===== src/rtl/mem_access_controller_pkg.sv =====
// Shared definitions for the MEM-stage access controller: load/store type codes,
// FSM state encoding, byte-enable masks and lane helpers.
package mem_access_controller_pkg;

  localparam logic [2:0] LS_B  = 3'b000;
  localparam logic [2:0] LS_H  = 3'b001;
  localparam logic [2:0] LS_W  = 3'b011;
  localparam logic [2:0] LS_BU = 3'b100;
  localparam logic [2:0] LS_HU = 3'b101;
  localparam logic [2:0] LS_WU = 3'b111;

  localparam logic [3:0] BE_BYTE = 4'b0001;
  localparam logic [3:0] BE_HALF = 4'b0011;
  localparam logic [3:0] BE_WORD = 4'b1111;

  typedef enum logic [1:0] {
    ST_IDLE = 2'd0,
    ST_BUSY = 2'd1,
    ST_DONE = 2'd2,
    ST_ERR  = 2'd3
  } state_e;

  typedef enum logic [1:0] {
    SZ_BYTE = 2'd0,
    SZ_HALF = 2'd1,
    SZ_WORD = 2'd2
  } size_e;

  // Unlisted type codes fall through to word accesses.
  function automatic size_e size_of(input logic [2:0] ls_type);
    case (ls_type)
      LS_B, LS_BU: return SZ_BYTE;
      LS_H, LS_HU: return SZ_HALF;
      LS_W, LS_WU: return SZ_WORD;
      default:     return SZ_WORD;
    endcase
  endfunction

  function automatic logic is_unsigned(input logic [2:0] ls_type);
    return (ls_type == LS_BU) || (ls_type == LS_HU);
  endfunction

  function automatic logic access_misaligned(input logic [2:0] ls_type,
                                             input logic [1:0] offset);
    case (size_of(ls_type))
      SZ_HALF: return offset[0];
      SZ_WORD: return |offset;
      default: return 1'b0;
    endcase
  endfunction

  function automatic logic [3:0] byte_enables(input logic [2:0] ls_type,
                                              input logic [1:0] offset);
    case (size_of(ls_type))
      SZ_BYTE: return BE_BYTE << offset;
      SZ_HALF: return BE_HALF << offset;
      default: return BE_WORD;
    endcase
  endfunction

  function automatic logic [31:0] replicate_wdata(input logic [2:0] ls_type,
                                                  input logic [31:0] wdata);
    case (size_of(ls_type))
      SZ_BYTE: return {4{wdata[7:0]}};
      SZ_HALF: return {2{wdata[15:0]}};
      default: return wdata;
    endcase
  endfunction

endpackage


===== src/rtl/mem_access_controller_if.sv =====
// Memory-side bus of the access controller; master = controller, slave = memory.
interface mem_access_controller_if;

  // Handshake: the master raises mem_req with mem_we/mem_addr/mem_be/mem_wdata
  // and holds all of them stable until the slave returns a single-cycle
  // mem_ack (with mem_rdata valid in that same cycle); mem_ack while mem_req
  // is low carries no meaning and is ignored.
  logic        mem_req;
  logic        mem_we;
  logic [31:0] mem_addr;
  logic [3:0]  mem_be;
  logic [31:0] mem_wdata;
  logic        mem_ack;
  logic [31:0] mem_rdata;

  modport master (
    output mem_req,
    output mem_we,
    output mem_addr,
    output mem_be,
    output mem_wdata,
    input  mem_ack,
    input  mem_rdata
  );

  modport slave (
    input  mem_req,
    input  mem_we,
    input  mem_addr,
    input  mem_be,
    input  mem_wdata,
    output mem_ack,
    output mem_rdata
  );

endinterface


===== src/rtl/mem_access_controller_load_align_extend.sv =====
// Combinational load alignment: shifts the returned word down to the addressed
// lane and sign/zero extends according to the load type.
module load_align_extend
  import mem_access_controller_pkg::*;
(
  input  logic [31:0] rdata,
  input  logic [1:0]  offset,
  input  logic [2:0]  ls_type,
  output logic [31:0] o_load
);

  logic [31:0] shifted;
  logic        fill;

  always_comb begin
    shifted = rdata >> {offset, 3'b000};
    fill    = 1'b0;
    o_load  = shifted;
    case (size_of(ls_type))
      SZ_BYTE: begin
        fill   = ~is_unsigned(ls_type) & shifted[7];
        o_load = {{24{fill}}, shifted[7:0]};
      end
      SZ_HALF: begin
        fill   = ~is_unsigned(ls_type) & shifted[15];
        o_load = {{16{fill}}, shifted[15:0]};
      end
      default: o_load = shifted;
    endcase
  end

endmodule


===== src/rtl/mem_access_controller.sv =====
// MEM-stage load/store controller: IDLE/BUSY/DONE/ERR handshake with memory,
// lane steering and load extension. Optional ack timeout: MEM_ACCESS_TIMEOUT_EN.
module mem_access_controller
  import mem_access_controller_pkg::*;
#(
  parameter int TIMEOUT_CYCLES = 16
) (
  input  logic                           i_clk,
  input  logic                           i_rst_n,
  input  logic                           i_mem_read,
  input  logic                           i_mem_write,
  input  logic [2:0]                     i_load_store_type,
  input  logic [31:0]                    i_addr,
  input  logic [31:0]                    i_wdata,
  mem_access_controller_if.master        mem,
  output logic                           o_stall,
  output logic                           o_valid,
  output logic [31:0]                    o_load,
  output logic                           o_misaligned,
  output state_e                         o_dbg_state
);

  if (TIMEOUT_CYCLES < 1) begin : g_bad_timeout
    $error("TIMEOUT_CYCLES must be at least 1");
  end

  state_e      state_q, state_d;
  logic        req_valid;
  logic        req_misaligned;
  logic        accept;
  logic        ack_in_busy;
  logic        timeout_hit;

  logic        we_q;
  logic [2:0]  type_q;
  logic [1:0]  off_q;
  logic [31:0] addr_q;
  logic [3:0]  be_q;
  logic [31:0] wdata_q;
  logic [31:0] load_q;
  logic [31:0] load_aligned;

  logic        stall_c, valid_c, misaligned_c, req_c;

  // A write wins when both strobes are high, so only the type decides alignment.
  assign req_valid      = i_mem_read | i_mem_write;
  assign req_misaligned = access_misaligned(i_load_store_type, i_addr[1:0]);
  assign accept         = (state_q == ST_IDLE) && req_valid && !req_misaligned;
  assign ack_in_busy    = (state_q == ST_BUSY) && mem.mem_ack;

`ifdef MEM_ACCESS_TIMEOUT_EN
  localparam int CNT_W = $clog2(TIMEOUT_CYCLES + 1);
  logic [CNT_W-1:0] wait_cnt_q;

  // Held at zero outside BUSY, so it restarts on every BUSY entry.
  always_ff @(posedge i_clk or negedge i_rst_n) begin
    if (!i_rst_n) begin
      wait_cnt_q <= '0;
    end else if (state_q != ST_BUSY) begin
      wait_cnt_q <= '0;
    end else begin
      wait_cnt_q <= wait_cnt_q + 1'b1;
    end
  end

  assign timeout_hit = (wait_cnt_q == CNT_W'(TIMEOUT_CYCLES - 1));
`else
  assign timeout_hit = 1'b0;
`endif

  always_ff @(posedge i_clk or negedge i_rst_n) begin
    if (!i_rst_n) begin
      state_q <= ST_IDLE;
    end else begin
      state_q <= state_d;
    end
  end

  always_comb begin
    state_d      = state_q;
    stall_c      = 1'b0;
    valid_c      = 1'b0;
    misaligned_c = 1'b0;
    req_c        = 1'b0;
    case (state_q)
      ST_IDLE: begin
        // Stall on any request so the pipeline still holds the instruction
        // when the rejection pulse arrives.
        if (req_valid) begin
          stall_c = 1'b1;
          state_d = req_misaligned ? ST_ERR : ST_BUSY;
        end
      end
      ST_BUSY: begin
        req_c   = 1'b1;
        stall_c = 1'b1;
        if (mem.mem_ack) begin
          state_d = ST_DONE;
        end else if (timeout_hit) begin
          state_d = ST_ERR;
        end
      end
      ST_DONE: begin
        valid_c = 1'b1;
        state_d = ST_IDLE;
      end
      ST_ERR: begin
        misaligned_c = 1'b1;
        state_d      = ST_IDLE;
      end
      default: state_d = ST_IDLE;
    endcase
  end

  // Reset also masks the request-driven stall path so every output is 0 at once.
  assign o_stall       = stall_c & i_rst_n;
  assign o_valid       = valid_c & i_rst_n;
  assign o_misaligned  = misaligned_c & i_rst_n;
  assign mem.mem_req   = req_c & i_rst_n;
  assign mem.mem_we    = req_c & we_q & i_rst_n;
  assign mem.mem_addr  = addr_q;
  assign mem.mem_be    = be_q;
  assign mem.mem_wdata = wdata_q;
  assign o_load        = load_q;
  assign o_dbg_state   = state_q;

  always_ff @(posedge i_clk or negedge i_rst_n) begin
    if (!i_rst_n) begin
      we_q    <= 1'b0;
      type_q  <= 3'b000;
      off_q   <= 2'b00;
      addr_q  <= '0;
      be_q    <= '0;
      wdata_q <= '0;
    end else if (accept) begin
      we_q    <= i_mem_write;
      type_q  <= i_load_store_type;
      off_q   <= i_addr[1:0];
      addr_q  <= {i_addr[31:2], 2'b00};
      be_q    <= byte_enables(i_load_store_type, i_addr[1:0]);
      wdata_q <= replicate_wdata(i_load_store_type, i_wdata);
    end
  end

  load_align_extend u_load_align_extend (
    .rdata   (mem.mem_rdata),
    .offset  (off_q),
    .ls_type (type_q),
    .o_load  (load_aligned)
  );

  // Only a completing load updates the result; stores leave it untouched.
  always_ff @(posedge i_clk or negedge i_rst_n) begin
    if (!i_rst_n) begin
      load_q <= '0;
    end else if (ack_in_busy && !we_q) begin
      load_q <= load_aligned;
    end
  end

endmodule


===== src/flat_wrapper.sv =====
// flat-port wrapper written by rule: the top's interface ports become plain ports
module mem_access_controller_flat import mem_access_controller_pkg::*;
#(
  parameter int TIMEOUT_CYCLES = 16
)
  (i_clk, i_rst_n, i_mem_read, i_mem_write, i_load_store_type, i_addr, i_wdata, o_stall, o_valid, o_load, o_misaligned, o_dbg_state, mem_mem_req, mem_mem_we, mem_mem_addr, mem_mem_be, mem_mem_wdata, mem_mem_ack, mem_mem_rdata);
  mem_access_controller_if mem_i ();
  input  logic i_clk;
  input  logic i_rst_n;
  input  logic i_mem_read;
  input  logic i_mem_write;
  input  logic [2:0] i_load_store_type;
  input  logic [31:0] i_addr;
  input  logic [31:0] i_wdata;
  output logic o_stall;
  output logic o_valid;
  output logic [31:0] o_load;
  output logic o_misaligned;
  output state_e o_dbg_state;
  output wire logic [$bits(mem_i.mem_req)-1:0] mem_mem_req;
  output wire logic [$bits(mem_i.mem_we)-1:0] mem_mem_we;
  output wire logic [$bits(mem_i.mem_addr)-1:0] mem_mem_addr;
  output wire logic [$bits(mem_i.mem_be)-1:0] mem_mem_be;
  output wire logic [$bits(mem_i.mem_wdata)-1:0] mem_mem_wdata;
  input wire logic [$bits(mem_i.mem_ack)-1:0] mem_mem_ack;
  input wire logic [$bits(mem_i.mem_rdata)-1:0] mem_mem_rdata;
  assign mem_mem_req = mem_i.mem_req;
  assign mem_mem_we = mem_i.mem_we;
  assign mem_mem_addr = mem_i.mem_addr;
  assign mem_mem_be = mem_i.mem_be;
  assign mem_mem_wdata = mem_i.mem_wdata;
  assign mem_i.mem_ack = mem_mem_ack;
  assign mem_i.mem_rdata = mem_mem_rdata;
  mem_access_controller #(.TIMEOUT_CYCLES(TIMEOUT_CYCLES)) u_core (.i_clk(i_clk), .i_rst_n(i_rst_n), .i_mem_read(i_mem_read), .i_mem_write(i_mem_write), .i_load_store_type(i_load_store_type), .i_addr(i_addr), .i_wdata(i_wdata), .mem(mem_i), .o_stall(o_stall), .o_valid(o_valid), .o_load(o_load), .o_misaligned(o_misaligned), .o_dbg_state(o_dbg_state));
endmodule

===== config.mk =====
export PLATFORM = asap7
export DESIGN_NAME = mem_access_controller_flat
export DESIGN_NICKNAME = d
export VERILOG_FILES = /design/src/rtl/mem_access_controller_pkg.sv /design/src/rtl/mem_access_controller_if.sv /design/src/rtl/mem_access_controller_load_align_extend.sv /design/src/rtl/mem_access_controller.sv /design/src/flat_wrapper.sv
export SDC_FILE = /design/constraint.sdc
export NUM_CORES = 1
export LEC_CHECK = 0
export BUFFER_PORTS_ARGS = -buffer_cell BUFx2_ASAP7_75t_R
export CAP_MARGIN = 10
export CORE_MARGIN = 1.2
export CORE_UTILIZATION = 40
export CORNER = BC
export DETAILED_ROUTE_END_ITERATION = 8
export PLACE_DENSITY_LB_ADDON = 0.3
export SLEW_MARGIN = 20
export SYNTH_ARGS = -nofsm -noshare
export SYNTH_HDL_FRONTEND = slang
export SYNTH_HIERARCHICAL = 1
export SYNTH_MINIMUM_KEEP_SIZE = 0
export SYNTH_SLANG_ARGS = --single-unit

===== constraint.sdc =====
# times in ps, capacitances in fF
create_clock -name i_clk -period 180 [get_ports i_clk]
set_input_delay 18 -clock i_clk [delete_from_list [all_inputs] [get_ports i_clk]]
set_output_delay 18 -clock i_clk [all_outputs]
set_load 2 [all_outputs]

==> flow_metrics.py, run 1 <==
metrics = {
    "run_status": {
        "status": "finished with violations",
        "violations": "setup timing",
    },
    "sta": {
        "setup_viol": 99,
        "fin_crit_ps": 193,
        "max_freq_mhz": 5170,
        "worst_slack_ps": -13.5,
        "worstMarginPinSlew_ps": 127,
        "slew_headroom": 0.605,
        "fin_hold_ws_ps": 2.27,
        "rsz0062_at_grt": "true",
        "fin_skew_ps": 3.80,
        "hold_viol": 0,
        "tns_ps": -556,
        "finalCritPeriodShare": 1.07,
        "slew_violations": 0,
    },
    "final_layout": {
        "drive_above_1_share": 0.522,
        "n_antenna_cell": 0,
        "nNetsFinal": 1228,
        "syn_to_final_growth_pct": 48.5,
        "final_area_um2": 128,
        "utilization": 0.613,
    },
    "routing": {
        "ant_nets": 0,
        "drcViolationCount": 0,
        "drt_first_pass_iters": 4,
        "vias": 7550,
        "via_per_inst": 6.11,
        "first_iter_violations": 183,
        "routed_wl_um": 2330,
        "wl_per_cell_um": 1.89,
    },
    "yosys": {
        "synth_seq_cells": 106,
        "yosysSeqAreaShare": 0.465,
        "synthCells": 661,
        "yosysWarningCount": 34,
        "async_flop_share": 1.00,
        "avgSynthCellArea_um2": 0.131,
        "synth_flop_cell": "DFFASRHQNx1",
        "synth_top_cell_area_share": 0.465,
        "synth_commonest_cells": "INVx1 (118), DFFASRHQNx1 (106), AO21x1 (101)",
        "synth_cell_types": 24,
        "synth_area_leaders": "DFFASRHQNx1 (46%), AO21x1 (10%), AND2x2 (7.6%), OA21x2 (6.5%), INVx1 (6.0%)",
        "netlist_area_um2": 86.5,
        "yosysMostFrequentCell": "INVx1",
        "synth_largest_area_cell": "DFFASRHQNx1",
    },
    "power_and_ir_drop": {
        "p_sw_frac": 0.380,
        "peakVddDrop_mv": 11.3,
        "power_frac_seq": 0.318,
        "clkPwrFrac": 0.084,
        "power_leakage_nw": 74.0,
        "p_int_mw": 3.53,
        "p_switching_mw": 2.17,
        "p_per_area_mw_per_mm2": 44400,
        "total_power_mw": 5.70,
        "combPwrFrac": 0.597,
    },
    "floorplan": {
        "die_x_um": 17.1,
        "initial_core_util": 0.413,
        "placeableCoreArea_um2": 209,
        "die_h_um": 17.1,
        "rows": 53,
        "dieArea_um2": 293,
        "io-pin-count": 211,
    },
    "clock_network": {
        "clk_latency_ps": 51,
        "clk_pin_slew_ps": 26,
        "cts.sinks": 106,
        "cts_buffers": 9,
        "cts-root-buf": "BUFx4",
        "cts_tree": "done",
        "cts_buffer_depth": 2,
        "cts_htree_levels": 3,
    },
    "placed_design": {
        "dp_hpwl_um": 1650,
        "gp_congestion": 0.561,
        "portBuffers": 208,
        "place_area_um2": 112,
    },
    "critical_path": {
        "worstSetupEndpointType": "flop",
        "crit_path_max_fanout": 5,
        "crit_required_ps": 219,
        "crit_arrival_ps": 232,
        "start_kind": "flop",
        "critPathKind": "flop to flop",
    },
    "global_route": {
        "grt_use_total": 0.0924,
        "grt_pass1_vias": 7169,
        "grt.overflow.total": 0,
        "grt_pass1_wl_um": 3560,
        "grt_max_degree": 75,
    },
    "worst_hold_path": {
        "hp-class": "input port to flop",
    },
    "flow_run": {
        "drv_cap": 0,
    },
}
[kinds of logic (layout without fill, tap and decap cells)]
logic type,count (synthesis),after routing,synth area share
other cells,2,108,0.00101
buf+inv,165,527,0.106
simple gates,175,175,0.177
compound gates,213,213,0.251
flops,106,106,0.465
[cell usage in the layout, fill, tap and decap left out, types with 2 or more instances in the layout]
cell and instances:
INVx1 116, AO221x1 14, AND2x2 32, BUFx4 10
BUFx6f 22, BUFx3 43, OA21x2 55, AOI211x1 2
AND2x4 43, INVx4 5, OA211x2 17, AND3x1 18
BUFx12f 9, NAND2x1 40, NOR2x1 3, OAI21x1 2
TIELOx1 2, INVx3 2, INVx2 2, AO221x2 2
OR3x1 9, AO21x1 101, AOI21x1 19, TIEHIx1 106
BUFx2 314, NAND2x2 18, OR2x2 10, DFFASRHQNx1 106
[layout make-up]
| type | instances | area [µm²] |
|---|---|---|
| clock buffers | 9 | 0.919 |
| clock inverters | 7 | 0.860 |
| fillers | 1154 | 81.0 |
| inverters | 120 | 5.37 |
| multi-input cells | 388 | 40.6 |
| flip-flops and latches | 106 | 40.2 |
| well taps | 106 | 3.09 |
| tie cells | 108 | 4.72 |
| repair buffers | 391 | 32.6 |
[flip-flops by register name, summed over array words and instances, names as in the netlist]
register	cells
u_core/o_load	32
u_core/type_q	3
u_core/off_q	2
u_core/o_dbg_state	2
u_core/we_q	1
u_core/mem.mem_be	4
u_core/mem.mem_wdata	32
u_core/mem.mem_addr	30
[metrics by stage]
| step | instances | worst slack [ps] |
|---|---|---|
| 2_1_floorplan | 767 | -8.30 |
| 3_3_place_gp | 1075 | -4.63 |
| 3_5_place_dp | 1075 | -7.47 |
| 4_1_cts | 1206 | -11.9 |
| 5_1_grt | 1235 | -18.4 |
| 6_report | 1235 | -13.5 |
[path summary, 6_finish.rpt]
check | from | endpoint | slack, ps | cells past startpoint
setup / recovery | u_core/o_dbg_state[0] | u_core/mem.mem_wdata[16] | -13 | 7
hold / removal | i_wdata[12] | u_core/mem.mem_wdata[12] | 2 | 4
setup reg to reg | u_core/o_dbg_state[0] | u_core/mem.mem_wdata[16] | -13 | 7
hold reg to reg | u_core/mem.mem_wdata[19] | u_core/mem.mem_wdata[19] | 40 | 1
max in group asynchronous | i_rst_n | u_core/o_load[5] | 124 | 4
min in group asynchronous | i_rst_n | u_core/mem.mem_addr[5] | 10 | 4
[routing by layer]
layer  GRT usage  wire [µm]
M2         0.193        828
M3         0.189       1160
M4        0.0321        210
M5        0.0367        127
M6             0          0
M7             0          0
[power groups by stage]
stage | clock [mW] | combinational (mW) | sequential [mW]
global route | 0.507 | 3.55 | 1.84
global placement | 0 | 3.03 | 1.81
finish | 0.482 | 3.41 | 1.81
floorplan | 0 | 2.26 | 1.78
CTS | 0.487 | 3.25 | 1.79
detailed placement | 0 | 3.04 | 1.81
[repair_timing]
action                                  in CTS  in global routing
pin swaps                                    7                 31
resized for setup                           43                 36
gates cloned                                 6                  5
endpoints found under the hold margin      132                 10
endpoints found under the setup margin      86                101
hold buffers                               100                 10
setup buffers                                9                 16
[worst max-delay path: stages, from the launching register on]
cell and delay, ps:
DFFASRHQNx1 46, BUFx3 18, OA211x2 30, OA21x2 21, BUFx6f 17, BUFx6f 12, OA211x2 26, AOI21x1 9
(Power assumes the default switching activity.)
==> run 2: changes to the inputs <==
- CTS_CLUSTER_DIAMETER: not set -> 40
- REMOVE_ABC_BUFFERS: not set -> 1
- SYNTH_HIERARCHICAL: 1 -> not set
- SYNTH_MINIMUM_KEEP_SIZE: 0 -> not set
==> run 2 against run 1 <==
  * The run still ends with setup timing unresolved
  * Clock power rose by 4.8%
  * Non-clock buffer count fell by 25
  * Setup slack improved by 0.56 ps
  * Flip-flop and latch count did not move
  * Via count fell by 0.82%
  * First-iteration DRC count fell by 14%
  * Global-route usage rose by 0.71 points
  * Synthesized area fell by 3.5%
  * Final cell count fell by 5.8%
  * Sequential share of layout area rose by 2.8 points
  * Largest cell class is now flip-flops and latches
==> flow_metrics.py, run 2 <==
metrics = {
    "final_layout": {
        "syn_to_final_growth_pct": 41.0,
        "final_common_cell": "BUFx2",
        "drive_above_1_share": 0.470,
        "nNetsFinal": 1158,
        "n_antenna_cell": 0,
        "final_cell_mix": "BUFx2 (320), INVx1 (116), DFFASRHQNx1 (106), TIEHIx1 (106), AO21x1 (86)",
        "utilization": 0.584,
        "fillCellCount": 1064,
        "multiInputGateArea_um2": 34.7,
        "final_area_um2": 118,
        "seqCellArea_um2": 40.2,
        "stdcell_count": 1163,
    },
    "power_and_ir_drop": {
        "clkPwrFrac": 0.104,
        "power_leakage_nw": 59.0,
        "p_per_area_mw_per_mm2": 41100,
        "combPwrFrac": 0.549,
        "power_frac_seq": 0.346,
        "peakVddDrop_mv": 9.82,
        "p_switching_mw": 1.89,
        "total_power_mw": 4.84,
        "p_int_mw": 2.95,
        "p_sw_frac": 0.390,
    },
    "yosys": {
        "avgSynthCellArea_um2": 0.136,
        "synth_cell_types": 28,
        "synth_top_cell_area_share": 0.481,
        "yosysMostFrequentCell": "INVx1",
        "yosysSeqAreaShare": 0.481,
        "yosysWarningCount": 1,
        "synth_comb_area_leader": "compound AO/OA/AOI/OAI gates",
        "synth_simple_gate_area_frac": 0.169,
        "synth_flop_cell": "DFFASRHQNx1",
        "synth_seq_cells": 106,
        "synth_compound_area_frac": 0.244,
        "synthCells": 615,
        "synthXorXnorAreaFrac": 0,
        "synthAdderAreaFrac": 0,
        "netlist_area_um2": 83.5,
        "async_flop_share": 1.00,
        "synth_area_leaders": "DFFASRHQNx1 (48%), AO21x1 (9.0%), INVx1 (6.1%), AND3x1 (5.2%), AND2x2 (3.7%)",
        "synth_commonest_cells": "INVx1 (116), DFFASRHQNx1 (106), AO21x1 (86)",
        "synth_largest_area_cell": "DFFASRHQNx1",
    },
    "global_route": {
        "grt_use_total": 0.0994,
        "grt_max_degree": 66,
        "grt.overflow.total": 0,
        "grt_pass1_vias": 7108,
        "grt_pass1_wl_um": 3620,
    },
    "floorplan": {
        "die_h_um": 16.8,
        "io-pin-count": 211,
        "rows": 52,
        "die_x_um": 16.8,
        "dieArea_um2": 284,
        "placeableCoreArea_um2": 202,
        "initial_core_util": 0.414,
    },
    "critical_path": {
        "crit_arrival_ps": 230,
        "crit_required_ps": 217,
        "worstPathCellList": "BUFx3 -> AND2x4 -> AO21x1 -> AO221x1 -> AND5x2 -> AO221x2",
        "slowest_delay_ps": 49,
        "worstSetupEndpointType": "flop",
        "start_kind": "flop",
        "crit_path_max_fanout": 8,
        "timing.critical_path.buf_inv": 1,
        "crit_family": "compound AO/OA/AOI/OAI gates",
        "slowest_stage": "DFFASRHQNx1",
        "critPathKind": "flop to flop",
    },
    "placed_design": {
        "dp_hpwl_um": 1700,
        "gp_congestion": 0.554,
        "dp_cells": 1027,
        "portBuffers": 208,
        "place_area_um2": 107,
    },
    "sta": {
        "setup_viol": 20,
        "rsz0062_at_grt": "true",
        "finalCritPeriodShare": 1.07,
        "slew_violations": 0,
        "worst_slack_ps": -12.9,
        "slew_headroom": 0.661,
        "worstMarginPinSlew_ps": 108,
        "hold_viol": 0,
        "fin_crit_ps": 193,
        "fin_skew_ps": 4.32,
        "max_freq_mhz": 5180,
        "fin_hold_ws_ps": 2.27,
    },
    "routing": {
        "vias": 7488,
        "routed_wl_um": 2340,
        "ant_nets": 0,
        "first_iter_violations": 158,
        "via_per_inst": 6.44,
        "wl_per_cell_um": 2.01,
        "drcViolationCount": 0,
        "drt_first_pass_iters": 4,
    },
    "flow_run": {
        "drv_cap": 0,
    },
    "run_status": {
        "violations": "setup timing",
        "status": "finished with violations",
    },
    "clock_network": {
        "cts_htree_levels": 3,
        "cts.sinks": 106,
        "cts_buffers": 9,
        "clk_latency_ps": 51,
        "cts-root-buf": "BUFx4",
        "cts_buffer_depth": 2,
        "clk_pin_slew_ps": 25,
        "cts_tree": "done",
    },
    "worst_hold_path": {
        "hp-class": "input port to flop",
    },
}
-- run 2: cell count changes after synthesis, moves of 3 or more --
cell	previous run	this run
AND2x2	75	35
OA21x2	55	19
AND3x1	18	50
NAND2x1	58	34
AO21x1	101	86
AO221x2	2	13
AO221x1	14	5
AO22x1	0	9
OA211x2	17	26
AOI22x1	0	8
OR2x2	10	16
AOI21x1	19	23
BUFx2	31	34
BUFx6f	7	4
-- run 2: final cells by class --
| type | count | share of cell area |
|---|---|---|
| sequential | 106 | 0.341 |
| multi-input combinational | 346 | 0.295 |
| timing repair buffer | 366 | 0.238 |
| inverter | 117 | 0.0436 |
| tie | 108 | 0.0401 |
| tap | 104 | 0.0258 |
| clock buffer | 10 | 0.00929 |
| clock inverter | 6 | 0.00694 |
-- run 2: worst paths after layout --
path,from,endpoint,slack (ps),cells after the start
setup / recovery,u_core.off_q[0],u_core.o_load[16],-13,6
hold / removal,i_wdata[17],u_core.mem.mem_wdata[17],2,5
setup reg to reg,u_core.off_q[0],u_core.o_load[16],-13,6
hold reg to reg,u_core.o_load[13],u_core.o_load[13],39,1
max in group asynchronous,i_rst_n,u_core.mem.mem_addr[26],129,4
min in group asynchronous,i_rst_n,u_core.mem.mem_addr[19],8,4
-- run 2: metrics by stage --
| step | TNS [ps] | setup WS (ps) |
|---|---|---|
| global route | -335 | -16.2 |
| floorplan | -7495 | -98.9 |
| finish | -179 | -12.9 |
| CTS | -197 | -11.9 |
| global placement | -190 | -12.7 |
| detailed placement | -240 | -15.7 |
-- run 2: logic make-up after synthesis --
kind of cell	after synthesis
other cells	2
flops	106
simple gates	156
compound gates	189
buf+inv	162
-- run 2: power groups by stage --
stage | clock (mW) | combinational [mW] | sequential, mW
2_1_floorplan | 0 | 1.62 | 1.72
3_3_place_gp | 0 | 2.56 | 1.70
3_5_place_dp | 0 | 2.58 | 1.71
4_1_cts | 0.511 | 2.67 | 1.68
5_1_grt | 0.534 | 2.78 | 1.70
6_report | 0.505 | 2.66 | 1.67
-- run 2: repair_timing --
item / 4_1_cts / 5_1_grt
hold buffers: 115 / 1
gates resized for setup: 5 / 1
endpoints found under the setup margin: 31 / 39
cloned: 1 / 0
setup buffers: 3 / 1
hold endpoints to repair: 87 / 1
pin swaps: 4 / 11
-- run 2: tightest hold or removal path: stages --
cell and delay [ps]:
BUFx2 10, BUFx2 12, NAND2x1 6, OA211x2 16, AOI21x1 6
-- run 2: metal layers --
metal | vias to the layer above | routed length (µm) | global-route usage
M3 | 580 | 1110 | 0.199
M4 | 105 | 306 | 0.0451
M7 | - | 0 | 0
M2 | 4007 | 817 | 0.211
M1 | 2794 | - | -
M6 | 0 | 0 | 0
M5 | 2 | 100 | 0.0312
==> run 3: changes to the inputs <==
- clock period: 180 -> 220 ps (I/O delays scaled with it)
==> run 3 against run 2 <==
  * The run now ends clean
  * Utilization shrank 1.4 points
  * Sequential power is 17% lower
  * Clock skew fell by 0.40 ps
  * Count of clock-buffer cells in the layout is the same
  * Non-clock buffer count down 32
  * Power down 20%
  * Register-to-register slack improved by 25 ps
  * Design area down 2.4%
==> flow_metrics.py, run 3 (same netlist as run 2, synthesis figures left out) <==
metrics = {
    "floorplan": {
        "rows": 52,
        "placeableCoreArea_um2": 202,
        "dieArea_um2": 284,
        "die_h_um": 16.8,
        "io-pin-count": 211,
        "initial_core_util": 0.414,
        "die_x_um": 16.8,
    },
    "routing": {
        "ant_nets": 0,
        "vias": 7237,
        "routed_wl_um": 2240,
        "via_per_inst": 6.40,
        "first_iter_violations": 175,
        "drcViolationCount": 0,
        "drt_first_pass_iters": 4,
        "wl_per_cell_um": 1.99,
    },
    "power_and_ir_drop": {
        "total_power_mw": 3.86,
        "peakVddDrop_mv": 8.74,
        "p_per_area_mw_per_mm2": 33600,
        "power_leakage_nw": 56.1,
    },
    "sta": {
        "hold_viol": 0,
        "finalCritPeriodShare": 0.943,
        "worst_slack_ps": 12.4,
        "fin_crit_ps": 208,
        "worstMarginPinSlew_ps": 145,
        "rsz0062_at_grt": "false",
        "tns_ps": 0,
        "fin_skew_ps": 3.92,
        "slew_violations": 0,
        "max_freq_mhz": 4820,
        "slew_headroom": 0.545,
        "fin_hold_ws_ps": 1.08,
        "setup_viol": 0,
    },
    "final_layout": {
        "syn_to_final_growth_pct": 37.6,
        "drive_above_1_share": 0.453,
        "n_antenna_cell": 0,
        "utilization": 0.570,
        "final_common_cell": "BUFx2",
        "fillCellCount": 1074,
        "multiInputGateArea_um2": 34.4,
        "final_cell_mix": "BUFx2 (312), INVx1 (116), DFFASRHQNx1 (106), TIEHIx1 (106), AO21x1 (86)",
        "seqCellArea_um2": 40.2,
        "nNetsFinal": 1125,
    },
    "clock_network": {
        "cts_tree": "done",
        "clk_pin_slew_ps": 27,
        "cts-root-buf": "BUFx4",
        "cts_buffer_depth": 2,
        "clk_latency_ps": 50,
        "cts_htree_levels": 3,
        "cts_buffers": 9,
        "cts_resized": 0,
        "cts.sinks": 106,
    },
    "critical_path": {
        "worstReg2RegEnd": "u_core.o_load[31]",
        "start_kind": "flop",
        "crit_path_max_fanout": 16,
        "slowest_delay_ps": 56,
        "slowest_stage": "DFFASRHQNx1",
        "worstPathCellList": "BUFx6f -> AND2x4 -> AO21x1 -> AO221x1 -> AND5x2 -> AO221x2",
        "worstRegToRegCells": 6,
        "r2r_start": "u_core.off_q[0]",
        "crit_arrival_ps": 244,
        "rrSetupSlack_ps": 12,
        "worstSetupEndpointType": "flop",
        "critPathKind": "flop to flop",
        "crit_required_ps": 257,
    },
    "global_route": {
        "grt.overflow.total": 0,
        "grt_pass1_wl_um": 3440,
        "grt_pass1_vias": 6590,
        "grt_max_degree": 92,
        "grt_use_total": 0.0944,
    },
    "worst_hold_path": {
        "worstHoldStart": "i_addr[10]",
        "whs_path_depth": 4,
        "hp-class": "input port to flop",
        "hold-path-endpoint": "u_core.mem.mem_addr[10]",
    },
    "placed_design": {
        "portBuffers": 208,
        "dp_worst_setup_slack_ps": 10.7,
        "gp_congestion": 0.562,
        "dp_hpwl_um": 1590,
    },
    "run_status": {
        "status": "finished, final reports clean",
    },
    "flow_run": {
        "drv_cap": 0,
    },
}
run 3: cell count changes in the layout (fill, tap and decap cells not counted), sizes merged:
cell,before,now
CKINVDC,1,3
AND5,2,1
INV,122,120
BUF,376,344
run 3: power breakdown:
part,leakage (nW),internal (mW),total (mW),switching [mW]
clock network,1.40,0.147,0.427,0.279
registers,12.3,1.21,1.38,0.174
logic,42.4,0.995,2.06,1.06
total,56.1,2.35,3.86,1.52
run 3: metal layers:
layer / up-vias / routed length [µm] / part of all wire / track usage
M7: - / 0 / 0 / 0
M6: 0 / 0 / 0 / 0
M5: 2 / 100 / 0.045 / 0.0285
M4: 101 / 325 / 0.14 / 0.0471
M3: 587 / 1030 / 0.46 / 0.174
M2: 3823 / 789 / 0.35 / 0.216
M1: 2724 / - / - / -
run 3: timing repair:
action	CTS	global route
hold buffers	98	6
endpoints found under the setup margin	0	2
endpoints found under the hold margin	84	6
setup buffers	0	1
run 3: through the flow:
step,cells,area [µm²]
floorplan,676,84.5
global placement,1009,105
detailed placement,1009,105
CTS,1123,114
global route,1130,115
finish,1130,115
run 3: worst max-delay path: cells and delay by family, from the launching register on:
family,cells,cell delay (ps)
AOI/OAI and AO/OA,3,59
buffers and inverters,1,19
DFF,1,56
and+or+nand+nor,2,58
run 3: worst max-delay path by stage:
stage | slack (ps) | startpoint | endpoint | cells after the start
detailed placement | 11 | u_core.off_q[0] | u_core.o_load[22] | 5
floorplan | -59 | u_core.off_q[0] | u_core.o_load[16] | 5
CTS | 6 | u_core.off_q[0] | u_core.o_load[23] | 5
finish | 12 | u_core.off_q[0] | u_core.o_load[31] | 6
global placement | 12 | u_core.off_q[0] | u_core.o_load[17] | 5
global route | 8 | u_core.off_q[1] | u_core.o_load[23] | 5
run 3: final cells by class:
cell class                      instances  area share
Sequential cell                       106       0.350
Multi-Input combinational cell        345       0.300
Timing Repair Buffer                  334       0.218
Inverter                              117      0.0447
Tie cell                              108      0.0411
Tap cell                              104      0.0264
Clock inverter                          6      0.0115
Clock buffer                           10     0.00951
